===== src/rtl/matmul_pkg.sv =====
// Shared types and parameter helpers for the tile dot-product engine.
package matmul_pkg;

  typedef enum logic [2:0] {
    IDLE,
    FILL,
    COMPUTE,
    DRAIN,
    DONE
  } state_t;

  // Full-precision product plus enough headroom to sum k_max of them.
  function automatic int calc_acc_w(input int data_w, input int k_max);
    return 2 * data_w + $clog2(k_max);
  endfunction

endpackage


===== src/rtl/matmul_tile_engine_if.sv =====
// Operand-in / result-out stream bundle of the tile engine.
interface matmul_tile_engine_if
  import matmul_pkg::*;
#(
  parameter int DATA_W = 8,
  parameter int ACC_W  = calc_acc_w(8, 64)
) ();

  logic              in_valid;
  logic              in_ready;
  logic [DATA_W-1:0] a_in;
  logic [DATA_W-1:0] b_in;
  logic              out_valid;
  logic              out_ready;
  logic [ACC_W-1:0]  out;
  logic              out_last;

  // The producer/consumer side drives operands and accepts results.
  modport master (
    output in_valid, a_in, b_in, out_ready,
    input  in_ready, out_valid, out, out_last
  );

  modport slave (
    input  in_valid, a_in, b_in, out_ready,
    output in_ready, out_valid, out, out_last
  );

endinterface


===== src/rtl/mac_unit.sv =====
// Two-stage multiply-accumulate: registered product, then wrap-around accumulation.
module mac_unit
  import matmul_pkg::*;
#(
  parameter int DATA_W = 8,
  parameter int K_MAX  = 64,
  parameter int ACC_W  = calc_acc_w(DATA_W, K_MAX)
) (
  input  logic              clk,
  input  logic              rst,
  input  logic              clear,
  input  logic              load,
  input  logic              is_signed,
  input  logic [DATA_W-1:0] a,
  input  logic [DATA_W-1:0] b,
  output logic [ACC_W-1:0]  acc
);

  logic signed [2*DATA_W-1:0] prod_s;
  logic        [2*DATA_W-1:0] prod_u;
  logic        [ACC_W-1:0]    prod_ext;
  logic        [ACC_W-1:0]    prod_q;
  logic                       prod_vld;

  // Operands are widened first so the multiply itself is full precision.
  always_comb begin
    prod_s = $signed({{DATA_W{a[DATA_W-1]}}, a}) * $signed({{DATA_W{b[DATA_W-1]}}, b});
    prod_u = {{DATA_W{1'b0}}, a} * {{DATA_W{1'b0}}, b};
    if (is_signed) begin
      prod_ext = ACC_W'(prod_s);
    end else begin
      prod_ext = ACC_W'(prod_u);
    end
  end

  always_ff @(posedge clk or posedge rst) begin
    if (rst) begin
      prod_q   <= '0;
      prod_vld <= 1'b0;
      acc      <= '0;
    end else if (clear) begin
      prod_q   <= '0;
      prod_vld <= 1'b0;
      acc      <= '0;
    end else begin
      prod_vld <= load;
      if (load) begin
        prod_q <= prod_ext;
      end
      if (prod_vld) begin
        acc <= acc + prod_q;
      end
    end
  end

endmodule


===== src/rtl/matmul_tile_engine.sv =====
// Streams cfg_k operand pairs per output and emits cfg_n dot products per job.
module matmul_tile_engine
  import matmul_pkg::*;
#(
  parameter int DATA_W = 8,
  parameter int K_MAX  = 64,
  parameter int N_MAX  = 16,
  parameter int ACC_W  = calc_acc_w(DATA_W, K_MAX)
) (
  input  logic                       clk,
  input  logic                       rst,
  input  logic                       ebl,
  input  logic [$clog2(K_MAX+1)-1:0] cfg_k,
  input  logic [$clog2(N_MAX+1)-1:0] cfg_n,
  input  logic                       cfg_signed,
  output logic                       busy,
  output logic                       cfg_err,
  matmul_tile_engine_if.slave        bus
);

  localparam int KW = $clog2(K_MAX + 1);
  localparam int NW = $clog2(N_MAX + 1);

  state_t          state;
  state_t          state_nxt;
  logic [KW-1:0]   k_cfg;
  logic [NW-1:0]   n_cfg;
  logic            signed_cfg;
  logic [KW-1:0]   pair_cnt;
  logic [NW-1:0]   out_cnt;
  logic            drain_cnt;
  logic            start_ok;
  logic            pair_fire;
  logic            last_pair;
  logic            last_out;
  logic            out_take;
  logic            mac_clear;
  logic [ACC_W-1:0] acc;

  always_comb begin
    start_ok  = ebl && (cfg_k != '0) && (cfg_k <= KW'(K_MAX)) &&
                (cfg_n != '0) && (cfg_n <= NW'(N_MAX));
    pair_fire = (state == COMPUTE) && bus.in_valid;
    last_pair = (pair_cnt == k_cfg - KW'(1));
    last_out  = (out_cnt == n_cfg - NW'(1));
    out_take  = (state == DONE) && bus.out_ready;
    mac_clear = (state == FILL) || (out_take && !last_out);
  end

  always_ff @(posedge clk or posedge rst) begin
    if (rst) begin
      state <= IDLE;
    end else begin
      state <= state_nxt;
    end
  end

  always_comb begin
    state_nxt     = state;
    busy          = 1'b1;
    bus.in_ready  = 1'b0;
    bus.out_valid = 1'b0;
    bus.out_last  = 1'b0;
    bus.out       = '0;
    case (state)
      IDLE: begin
        busy = 1'b0;
        if (start_ok) begin
          state_nxt = FILL;
        end
      end
      FILL: begin
        state_nxt = COMPUTE;
      end
      COMPUTE: begin
        bus.in_ready = 1'b1;
        if (pair_fire && last_pair) begin
          state_nxt = DRAIN;
        end
      end
      // Two cycles let the final product pass through both MAC stages.
      DRAIN: begin
        if (drain_cnt) begin
          state_nxt = DONE;
        end
      end
      DONE: begin
        bus.out_valid = 1'b1;
        bus.out_last  = last_out;
        bus.out       = acc;
        if (bus.out_ready) begin
          state_nxt = last_out ? IDLE : COMPUTE;
        end
      end
      default: begin
        state_nxt = IDLE;
      end
    endcase
  end

  always_ff @(posedge clk or posedge rst) begin
    if (rst) begin
      k_cfg      <= '0;
      n_cfg      <= '0;
      signed_cfg <= 1'b0;
      pair_cnt   <= '0;
      out_cnt    <= '0;
      drain_cnt  <= 1'b0;
      cfg_err    <= 1'b0;
    end else begin
      cfg_err <= (state == IDLE) && ebl && !start_ok;
      if ((state == IDLE) && start_ok) begin
        k_cfg      <= cfg_k;
        n_cfg      <= cfg_n;
        signed_cfg <= cfg_signed;
      end
      if (state == FILL) begin
        pair_cnt <= '0;
        out_cnt  <= '0;
      end else if (pair_fire) begin
        pair_cnt <= pair_cnt + KW'(1);
      end else if (out_take && !last_out) begin
        pair_cnt <= '0;
        out_cnt  <= out_cnt + NW'(1);
      end
      drain_cnt <= (state == DRAIN) ? !drain_cnt : 1'b0;
    end
  end

  mac_unit #(
    .DATA_W (DATA_W),
    .K_MAX  (K_MAX),
    .ACC_W  (ACC_W)
  ) u_mac (
    .clk       (clk),
    .rst       (rst),
    .clear     (mac_clear),
    .load      (pair_fire),
    .is_signed (signed_cfg),
    .a         (bus.a_in),
    .b         (bus.b_in),
    .acc       (acc)
  );

endmodule


===== src/flat_wrapper.sv =====
// flat-port wrapper written by rule: the top's interface ports become plain ports
module matmul_tile_engine_flat import matmul_pkg::*;
#(
  parameter int DATA_W = 8,
  parameter int K_MAX  = 64,
  parameter int N_MAX  = 16,
  parameter int ACC_W  = calc_acc_w(DATA_W, K_MAX)
)
  (clk, rst, ebl, cfg_k, cfg_n, cfg_signed, busy, cfg_err, bus_in_valid, bus_a_in, bus_b_in, bus_out_ready, bus_in_ready, bus_out_valid, bus_out, bus_out_last);
  matmul_tile_engine_if #(.DATA_W(DATA_W), .ACC_W(ACC_W)) bus_i ();
  input  logic clk;
  input  logic rst;
  input  logic ebl;
  input  logic [$clog2(K_MAX+1)-1:0] cfg_k;
  input  logic [$clog2(N_MAX+1)-1:0] cfg_n;
  input  logic cfg_signed;
  output logic busy;
  output logic cfg_err;
  input wire logic [$bits(bus_i.in_valid)-1:0] bus_in_valid;
  input wire logic [$bits(bus_i.a_in)-1:0] bus_a_in;
  input wire logic [$bits(bus_i.b_in)-1:0] bus_b_in;
  input wire logic [$bits(bus_i.out_ready)-1:0] bus_out_ready;
  output wire logic [$bits(bus_i.in_ready)-1:0] bus_in_ready;
  output wire logic [$bits(bus_i.out_valid)-1:0] bus_out_valid;
  output wire logic [$bits(bus_i.out)-1:0] bus_out;
  output wire logic [$bits(bus_i.out_last)-1:0] bus_out_last;
  assign bus_i.in_valid = bus_in_valid;
  assign bus_i.a_in = bus_a_in;
  assign bus_i.b_in = bus_b_in;
  assign bus_i.out_ready = bus_out_ready;
  assign bus_in_ready = bus_i.in_ready;
  assign bus_out_valid = bus_i.out_valid;
  assign bus_out = bus_i.out;
  assign bus_out_last = bus_i.out_last;
  matmul_tile_engine #(.DATA_W(DATA_W), .K_MAX(K_MAX), .N_MAX(N_MAX), .ACC_W(ACC_W)) u_core (.clk(clk), .rst(rst), .ebl(ebl), .cfg_k(cfg_k), .cfg_n(cfg_n), .cfg_signed(cfg_signed), .busy(busy), .cfg_err(cfg_err), .bus(bus_i));
endmodule

===== config.mk =====
export PLATFORM = ihp-sg13g2
export DESIGN_NAME = matmul_tile_engine_flat
export DESIGN_NICKNAME = d
export VERILOG_FILES = /design/src/rtl/matmul_pkg.sv /design/src/rtl/matmul_tile_engine_if.sv /design/src/rtl/mac_unit.sv /design/src/rtl/matmul_tile_engine.sv /design/src/flat_wrapper.sv
export SDC_FILE = /design/constraint.sdc
export NUM_CORES = 1
export LEC_CHECK = 0
export ABC_AREA = 1
export BUFFER_PORTS_ARGS = -buffer_cell sg13g2_buf_4
export CAP_MARGIN = 20
export CORE_ASPECT_RATIO = 2
export CORE_MARGIN = 24
export CORE_UTILIZATION = 55
export DETAILED_ROUTE_END_ITERATION = 8
export GPL_TIMING_DRIVEN = 1
export PLACE_DENSITY = 0.73
export SYNTH_ARGS = -nofsm -noshare
export SYNTH_HDL_FRONTEND = slang
export SYNTH_SLANG_ARGS = --single-unit
export TNS_END_PERCENT = 50

===== constraint.sdc =====
create_clock -name clk -period 3.84 [get_ports clk]
set_input_delay 0.768 -clock clk [delete_from_list [all_inputs] [get_ports clk]]
set_output_delay 0.768 -clock clk [all_outputs]
set_load 0.02 [all_outputs]

# Yosys cells after proc, flatten, opt, wreduce, memory -nomap -nowiden
# Cells that the tools add are included.
[word_totals]
register_bits = 75
[classes]
addsub = 5
n_mul = 2
n_lt_le_gt_ge = 2
n_eq_ne = 11
muxes = 24
reduce_logical = 24
[ops]
columns = ["cell", "n"]
rows = [
  ["$mux W22", 6],
  ["$mul A8 B8 Y16", 2],
  ["$add A22 B22 Y22", 1],
  ["$mux W7", 3],
  ["$mux W5", 3],
  ["$pmux W3 S5", 1],
  ["$mux W3", 4],
  ["$logic_and A1 B1 Y1", 11],
  ["$add A7 B1 Y7 const B", 1],
  ["$eq A7 B7 Y1", 1],
  ["$le A7 B7 Y1 const B", 1],
  ["$reduce_bool A7 Y1", 1],
  ["$sub A7 B1 Y7 const B", 1],
  ["$eq A3 B2 Y1 const B", 2],
  ["$mux W1", 6],
  ["$ne A2 B2 Y1 const B", 3],
  ["$reduce_bool A2 Y1", 3],
  ["$add A5 B1 Y5 const B", 1],
  ["$eq A5 B5 Y1", 1],
  ["$le A5 B5 Y1 const B", 1],
  ["$reduce_bool A5 Y1", 1],
  ["$sub A5 B1 Y5 const B", 1],
  ["$ne A2 B1 Y1 const B", 2],
  ["$reduce_and A4 Y1", 1],
  ["8 further kinds", 10],
]

# Depth between registers and ports, before layout
# Gate-level depths: netlist of the first run.
[depth]
word_depth = 7
ltp_mapped = 32
mapped_depth_nobuf = 31

# Hierarchy
# From an unflattened synthesis of the first run, not the netlist that was laid out.
[hier_totals]
hier_cells = 1339
hier_area_um2 = 14995.6
[by_module_without_submodules]
columns = ["mod", "n_inst", "cells_each", "area_per_inst_um2", "seq_area_each_um2"]
rows = [
  ["mac_unit", 1, 1087, 11582.7, 1959.6],
  ["matmul_tile_engine", 1, 252, 3412.9, 1469.7],
]

# Worst setup path after synthesis of the first run
# Ideal clock, no wire load.
[synth_timing]
path_kind = "input port to flip-flop"
startpoint = "in bus_b_in[6]"
endpoint = "reg u_core.u_mac.prod_q[15]"
setup_ns = 0.117
arrival_time_ns = 2.706
t_required_ns = 3.723
slack_ns = 1.017
cell_stages = 26
path_cell_list = "buf_8 > nand2_2 > buf_8 > xnor2_1 > xnor2_1 > xnor2_1 > a21oi_1 > xnor2_1 > xor2_1 > nand2b_1 > nand3_1 > nand2_1 > nand2_2 > nand2_2 > nand2_2 > nand2_2 > nand2_2 > nand3_1 > nand3_1 > nand2_2 > nand2_2 > nand2_2 > nand2_2 > nand2_1 > nand2_1 > nand2_1"
[synth_via]
elab_chain_cells = 4
word_cells_on_any_way = 5
[synth_rtl]
columns = ["item", "line", "source"]
rows = [
  ["start: declaration", "flat_wrapper.sv:21", "input wire logic [$bits(bus_i.b_in)-1:0] bus_b_in;"],
  ["$mul A8 B8 Y16 (on tied branches)", "mac_unit.sv:28, mac_unit.sv:27", ""],
  ["$mux W22 (*)", "mac_unit.sv:29", "if (is_signed) begin"],
  ["$mux W22 (*)", "mac_unit.sv:47", "if (load) begin"],
  ["$mux W22 (*)", "mac_unit.sv:41", "end else if (clear) begin"],
  ["end signal: assignment", "mac_unit.sv:48", "prod_q <= prod_ext;"],
  ["end: declaration", "mac_unit.sv:22", "logic [ACC_W-1:0] prod_q;"],
]
# Mark *: on every way between the ends. The rest lies on a longest branch, timed or not. The select of a mux whose other input is x is not followed.
# A chain may end at the register's enable or synchronous reset.

# Worst setup path after layout of the first run
[layout_timing]
startpoint = "in bus_b_in[1]"
endpoint = "reg u_core.u_mac.prod_q[15]"
# Same word-level chain as after synthesis.

==> flow_metrics.env, run 1 <==
export IMPL_tapCellCount=0
export IMPL_synthFlopType="dfrbpq_1"
export IMPL_cp_start_kind="input port"
export IMPL_gp_congestion=0.485
export IMPL_ctsHtreeMaxLevel=4
export IMPL_powerDensity_nw_per_um2=266
export IMPL_synthDominantCellAreaShare_pct=22.9
export IMPL_diodes=0
export IMPL_arrival_ps=3260
export IMPL_cp_required_ps=4000
export IMPL_power_frac_seq_pct=33.8
export IMPL_grt_overflow_total=0
export IMPL_die_w_um=165
export IMPL_tightest_slew_ps=362
export IMPL_ioPinCount=61
export IMPL_clk_pin_slew_ps=20
export IMPL_finalCritPeriodShare_pct=80.7
export IMPL_drt_wl_total_um=27800
export IMPL_cp_common_cell="nand2_2"
export IMPL_final_util_pct=60.8
export IMPL_seq_area_um2=3430
export IMPL_crit_type="input port to flop"
export IMPL_intPower_w=0.00280
export IMPL_r2r_cells=24
export IMPL_drtPass1Iterations=5
export IMPL_final_nets=1444
export IMPL_crit_path_end_kind="flop"
export IMPL_drv_slew=0
export IMPL_critPathLaunch="bus_b_in[1]"
export IMPL_hold_viol_final=0
export IMPL_cp_endpoint="u_core.u_mac.prod_q[15]"
export IMPL_yosysSeqAreaShare_pct=22.9
export IMPL_numCtsBuffers=25
export IMPL_grtUsageTotal_pct=8.06
export IMPL_clock_sinks=70
export IMPL_synth_area_um2=15000
export IMPL_nFillCells=1641
export IMPL_clock_latency_ps=280
export IMPL_die_area_um2=46400
export IMPL_fmax_mhz=323
export IMPL_ctsHoldBuffers=0
export IMPL_setup_viol=0
export IMPL_status="finished, final reports clean"
export IMPL_fin_worst_skew_ps=5.84
export IMPL_hpwlAfterDp_um=23500
export IMPL_grt_max_degree=9
export IMPL_critPathMaxFanout=7
export IMPL_grt_pass1_wl_um=44700
export IMPL_dr_total_vias=8052
export IMPL_critical_path_max_stage_delay_ps=190
export IMPL_synthCells=1320
export IMPL_drcViolationCount=0
export IMPL_comb_power_share_pct=45.4
export IMPL_die_h_um=282
export IMPL_yosys_warnings=1
export IMPL_leakage_nw=725
export IMPL_multi_input_area_um2=10100
export IMPL_vias_per_cell=5.69
export IMPL_yosys_cell_types_count=32
export IMPL_cts_tree="built"
export IMPL_synth_common_cells="nand2_1 (260), inv_1 (166), nor2_1 (121)"
export IMPL_cts_resized=0
export IMPL_start_util_pct=55.8
export IMPL_relSlewSlack_pct=85.6
export IMPL_switchingPower_w=0.00156
export IMPL_p_clk_share_pct=20.7
export IMPL_rrSetupSlack_ps=1250
export IMPL_syn_num_nets=1354
export IMPL_hold_path_class="flop to flop"
export IMPL_cts_setup_buffers=0
export IMPL_tns_ps=0
export IMPL_maxCapViolCount=0
export IMPL_detail_route_wl_per_cell_um=19.7
export IMPL_rsz0062_at_grt="no"
export IMPL_yosysTopAreaCell="dfrbpq_1"
export IMPL_regToRegEndpoint="u_core.u_mac.acc[21]"
export IMPL_drv_fanout=0
export IMPL_core_area_um2=26900
export IMPL_drive_gt1_share_pct=11.7
export IMPL_clock_root_buffer="buf_8"
export IMPL_irDropWorstVdd_mv=7.04
export IMPL_final_antenna_net_count=0
export IMPL_synth_area_leaders="dfrbpq_1 (23%), nand2_1 (13%), xnor2_1 (11%)"
export IMPL_io_buffers=60
export IMPL_r2r_start="u_core.u_mac.acc[0]"
export IMPL_period_needed_ps=3100
export IMPL_synth_avg_cell_area_um2=11.4
export IMPL_path_cells="buf_4, buf_1, nand2_1, xor2_1, xnor2_1, xnor2_1, xnor2_1, nor2_1, a21oi_1, o21ai_1, a21oi_2, o21ai_1, nand2_2, nand2_2, nand2_2, nand3_1, nand3_1, nand2_2, nand2_2, nand2_2, nand2_2, nand2_1, nand2_1, nand2_1"
export IMPL_syn_to_final_growth_pct=9.00
export IMPL_critical_path_slowest_cell="buf_1"
export IMPL_ys_ff_latch=70
export IMPL_drt_initial_drc_count=435
export IMPL_antenna_found_initial=0
export IMPL_switching_share_pct=35.7
export IMPL_grt_pass1_vias=7505
export IMPL_clockBufferDepth=3
export IMPL_row_count=61
export IMPL_yosysMostFrequentCell="nand2_1"
[per-stage QoR]
| stage | total power (W) | instance area (um^2) | std cells | hold WS [ps] | setup WS, ps |
|---|---|---|---|---|---|
| 6_report | 0.00435 | 16300 | 1414 | 252 | 741 |
| 5_1_grt | 0.00466 | 16300 | 1414 | 259 | 471 |
| 4_1_cts | 0.00436 | 16300 | 1414 | 251 | 769 |
| 3_5_place_dp | 0.00345 | 15500 | 1383 | 241 | 472 |
| 3_3_place_gp | 0.00340 | 15500 | 1383 | 240 | 502 |
| 2_1_floorplan | 0.00307 | 15000 | 1320 | 228 | 1020 |
[sequential cells by signal, summed over array words and instances, names as in the netlist]
signal	count
u_core.out_cnt	5
u_core.state	3
u_core.u_mac.acc	22
u_core.n_cfg	5
u_core.signed_cfg	1
u_core.k_cfg	7
u_core.drain_cnt	1
u_core.u_mac.prod_vld	1
u_core.pair_cnt	7
u_core.cfg_err	1
u_core.u_mac.prod_q	17
[layer usage]
layer | GRT usage, % | routed length, um
Metal2 | 22.6 | 16600
Metal5 | 0 | 3
Metal3 | 10.0 | 9730
Metal4 | 0.879 | 1540
[area by class of cell]
| class | count | share of cell area (%) |
|---|---|---|
| clock buffer | 25 | 4.67 |
| clock inverter | 6 | 0.200 |
| timing repair buffer | 96 | 6.93 |
| multi-input combinational | 1047 | 61.5 |
| sequential | 70 | 21.0 |
| inverter | 170 | 5.73 |
[critical path: cells and delay by family]
| family | cells | cell delay, ps |
|---|---|---|
| compound gates | 4 | 640 |
| xor+xnor | 4 | 580 |
| buf+inv | 2 | 260 |
| simple gates | 14 | 1010 |
[cells in the final DEF (no fill, tap or decap), types with 15 or more instances in the layout]
| cell | n |
|---|---|
| a21o_1 | 16 |
| a21oi_1 | 65 |
| and2_1 | 15 |
| buf_1 | 36 |
| buf_4 | 60 |
| buf_8 | 17 |
| dfrbpq_1 | 70 |
| inv_1 | 172 |
| nand2_1 | 260 |
| nand2_2 | 57 |
| nand2b_1 | 52 |
| nand3_1 | 98 |
| nor2_1 | 121 |
| nor2b_1 | 38 |
| o21ai_1 | 91 |
| xnor2_1 | 118 |
| xor2_1 | 44 |
[logic make-up after synthesis]
family / Yosys count / share of synthesized area [%]
compound gates: 193 / 12.5
xor+xnor: 162 / 15.7
buf+inv: 203 / 10.1
flops: 70 / 22.9
mux: 5 / 0.605
simple gates: 687 / 38.2
[worst min-delay path by stage]
stage,start,endpoint,cells past startpoint,slack (ps)
2_1_floorplan,u_core.drain_cnt,u_core.drain_cnt,1,230
3_3_place_gp,u_core.drain_cnt,u_core.drain_cnt,1,240
3_5_place_dp,u_core.drain_cnt,u_core.drain_cnt,1,240
4_1_cts,u_core.drain_cnt,u_core.drain_cnt,1,250
5_1_grt,u_core.drain_cnt,u_core.drain_cnt,1,260
6_report,u_core.drain_cnt,u_core.drain_cnt,1,250
[power groups by stage]
stage	Sequential, W	Combinational, W	Clock [W]
detailed placement	0.00148	0.00197	0
finish	0.00147	0.00198	0.000902
CTS	0.00147	0.00198	0.000905
global placement	0.00148	0.00192	0
floorplan	0.00144	0.00163	0
global route	0.00149	0.00223	0.000940
Power figures use the tool's default switching activity.
==> run 2, diff against run 1 <==
--- a/config.mk
+++ b/config.mk
@@ -5,7 +5,7 @@
 export SDC_FILE = /design/constraint.sdc
 export NUM_CORES = 1
 export LEC_CHECK = 0
-export ABC_AREA = 1
+export ABC_AREA = 0
 export BUFFER_PORTS_ARGS = -buffer_cell sg13g2_buf_4
 export CAP_MARGIN = 20
 export CORE_ASPECT_RATIO = 2
@@ -13,7 +13,7 @@
 export CORE_UTILIZATION = 55
 export DETAILED_ROUTE_END_ITERATION = 8
 export GPL_TIMING_DRIVEN = 1
-export PLACE_DENSITY = 0.73
+export PLACE_DENSITY = 0.76
 export SYNTH_ARGS = -nofsm -noshare
 export SYNTH_HDL_FRONTEND = slang
 export SYNTH_SLANG_ARGS = --single-unit
==> constraint.sdc (replaced) <==
create_clock -name clk -period 2.8 [get_ports clk]
set_input_delay 0.56 -clock clk [delete_from_list [all_inputs] [get_ports clk]]
set_output_delay 0.56 -clock clk [all_outputs]
set_load 0.02 [all_outputs]
==> run 2 against run 1 <==
The flow now finishes with violations (negative setup slack). Register-to-register slack worse by 1100 ps. Final cell count increased by 28%. Largest cell class unchanged. Largest power group unchanged. Wire length is 30% higher. Clock skew fell by 0.90 ps.
==> flow_metrics.env, run 2 <==
export IMPL_die_area_um2=50000
export IMPL_drv_fanout=0
export IMPL_finalCritPeriodShare_pct=103
export IMPL_cts_tree="built"
export IMPL_gp_congestion=0.524
export IMPL_clockBufferDepth=3
export IMPL_whs_endpoint="u_core.drain_cnt"
export IMPL_hold_path_cell_count=1
export IMPL_drive_gt1_share_pct=9.81
export IMPL_dp_cells=1733
export IMPL_multi_input_area_um2=11900
export IMPL_yosysSeqAreaShare_pct=20.8
export IMPL_period_needed_ps=2880
export IMPL_synth_avg_cell_area_um2=12.1
export IMPL_diodes=0
export IMPL_crit_type="input port to flop"
export IMPL_antenna_found_initial=0
export IMPL_synth_area_leaders="dfrbpq_1 (21%), xnor2_1 (12%), o21ai_1 (7.6%)"
export IMPL_row_count=64
export IMPL_final_cell_mix="buf_1 (392), nand2_1 (168), nor2_1 (147)"
export IMPL_yosysTopAreaCell="dfrbpq_1"
export IMPL_nFillCells=1504
export IMPL_synthDominantCellAreaShare_pct=20.8
export IMPL_ctsHoldBuffers=0
export IMPL_leakage_nw=676
export IMPL_powerDensity_nw_per_um2=323
export IMPL_grt_max_degree=9
export IMPL_drv_slew=0
export IMPL_ioPinCount=61
export IMPL_clock_latency_ps=280
export IMPL_largest_reg_flops=22
export IMPL_grt_overflow_total=0
export IMPL_tightest_slew_ps=467
export IMPL_violations="negative setup slack"
export IMPL_r2r_start="u_core.u_mac.prod_q[0]"
export IMPL_dpl_cell_area_um2=19500
export IMPL_mostFrequentLayoutCell="buf_1"
export IMPL_crit_path_end_kind="flop"
export IMPL_fmax_mhz=347
export IMPL_regToRegEndpoint="u_core.u_mac.acc[21]"
export IMPL_setup_viol=5
export IMPL_hpwlAfterDp_um=29400
export IMPL_drtPass1Iterations=5
export IMPL_fin_worst_skew_ps=4.94
export IMPL_irDropWorstVdd_mv=11.3
export IMPL_die_w_um=171
export IMPL_final_cells=1805
export IMPL_drt_wl_total_um=36200
export IMPL_maxCapViolCount=0
export IMPL_cp_required_ps=2950
export IMPL_clk_pin_slew_ps=20
export IMPL_rsz0062_at_grt="yes"
export IMPL_yosysMostFrequentCell="nand2_1"
export IMPL_vias_per_cell=5.83
export IMPL_status="finished, violations left"
export IMPL_synth_area_um2=16500
export IMPL_synth_common_cells="nand2_1 (171), nor2_1 (149), o21ai_1 (138)"
export IMPL_io_buffers=60
export IMPL_cp_start_kind="input port"
export IMPL_dp_worst_setup_slack_ps=-427
export IMPL_dr_total_vias=10500
export IMPL_synthCells=1370
export IMPL_tapCellCount=0
export IMPL_detail_route_wl_per_cell_um=20.1
export IMPL_synthFlopType="dfrbpq_1"
export IMPL_core_area_um2=29600
export IMPL_r2r_cells=17
export IMPL_worstHoldStart="u_core.drain_cnt"
export IMPL_grt_pass1_vias=9414
export IMPL_regMostFlops="u_core.u_mac.acc"
export IMPL_critPathMaxFanout=7
export IMPL_seq_area_um2=3430
export IMPL_yosys_warnings=1
export IMPL_clock_root_buffer="buf_8"
export IMPL_grtUsageTotal_pct=9.58
export IMPL_ctsHtreeMaxLevel=4
export IMPL_setup_slack_ps=-80.3
export IMPL_rrSetupSlack_ps=130
export IMPL_fin_total_pwr_w=0.00676
export IMPL_drt_initial_drc_count=841
export IMPL_reg_top3="u_core.u_mac.acc: 22 flops, u_core.u_mac.prod_q: 17 flops"
export IMPL_hold_path_class="flop to flop"
export IMPL_ys_ff_latch=70
export IMPL_hold_viol_final=0
export IMPL_start_util_pct=55.8
export IMPL_grt_pass1_wl_um=57700
export IMPL_arrival_ps=3030
export IMPL_relSlewSlack_pct=81.4
export IMPL_die_h_um=293
export IMPL_final_nets=1835
export IMPL_yosys_cell_types_count=38
export IMPL_clock_sinks=70
export IMPL_syn_to_final_growth_pct=26.7
export IMPL_final_antenna_net_count=0
export IMPL_fin_area_um2=20900
export IMPL_syn_num_nets=1404
export IMPL_drcViolationCount=0
export IMPL_numCtsBuffers=25
run 2: cell families (layout without fill, tap and decap cells):
group	Yosys count	count (layout)	share of synthesized area, %
AO/OA/AOI/OAI	308	308	19.0
XOR/XNOR	212	212	18.6
buffers and inverters	146	581	7.69
flip-flops	70	70	20.8
multiplexers	25	25	2.75
AND/OR/NAND/NOR	609	609	31.2
run 2: power by group:
group / internal, W / total [W] / switching [W]
clock network: 0.000862 / 0.00122 / 0.000357
registers: 0.00196 / 0.00227 / 0.000309
logic: 0.00159 / 0.00327 / 0.00168
run 2: worst max-delay path by stage:
stage           startpoint                 endpoint
6_report       bus_b_in[3]  u_core.u_mac.prod_q[14]
5_1_grt        bus_b_in[4]  u_core.u_mac.prod_q[13]
4_1_cts        bus_a_in[2]  u_core.u_mac.prod_q[14]
3_5_place_dp   bus_a_in[2]  u_core.u_mac.prod_q[14]
3_3_place_gp   bus_a_in[2]  u_core.u_mac.prod_q[20]
2_1_floorplan  bus_a_in[7]  u_core.u_mac.prod_q[14]
run 2: timing repair:
item,CTS,global route
endpoints found under the setup margin,6,14
pin swaps,45,50
cloned,0,0
setup buffers,21,21
resized for setup,31,13
run 2: final cells by class:
class                   instances  share of cell area (%)
inverters                      43                    1.13
clock buffers                  25                    3.65
flip-flops and latches         70                    16.4
clock inverters                 6                   0.156
repair buffers                507                    21.9
multi-input cells            1154                    56.8
run 2: through the flow:
step / setup TNS (ps) / util, % / hold slack, ps
6_report: -230 / 70.7 / 287
5_1_grt: -1480 / 70.7 / 309
4_1_cts: -7.71 / 69.9 / 282
3_5_place_dp: -2770 / 65.9 / 272
3_3_place_gp: -2090 / 65.9 / 272
2_1_floorplan: -243 / - / 254
run 2: layer usage:
| layer | part of all wire [%] | wire length [um] | vias up | track usage, % |
|---|---|---|---|---|
| Metal5 | 0.019 | 7 | - | 0 |
| Metal4 | 8.1 | 2920 | 2 | 0.393 |
| Metal2 | 60 | 21600 | 4606 | 29.2 |
| Metal3 | 32 | 11700 | 402 | 10.7 |
| Metal1 | - | - | 5520 | - |
run 2: critical path, stage by stage:
cell      delay, ps
buf_16           60
buf_1           100
a22oi_1         100
o21ai_1         170
buf_1           170
xnor2_1         120
xnor2_1         180
nor3_1          160
nor2_1           70
a22oi_1         140
xnor2_1         180
nand2_1         120
a221oi_1        200
o21ai_1         110
nand4_1          70
a21oi_2          90
o21ai_1         100
a22oi_1         100
xnor2_1         110
o21ai_1         100
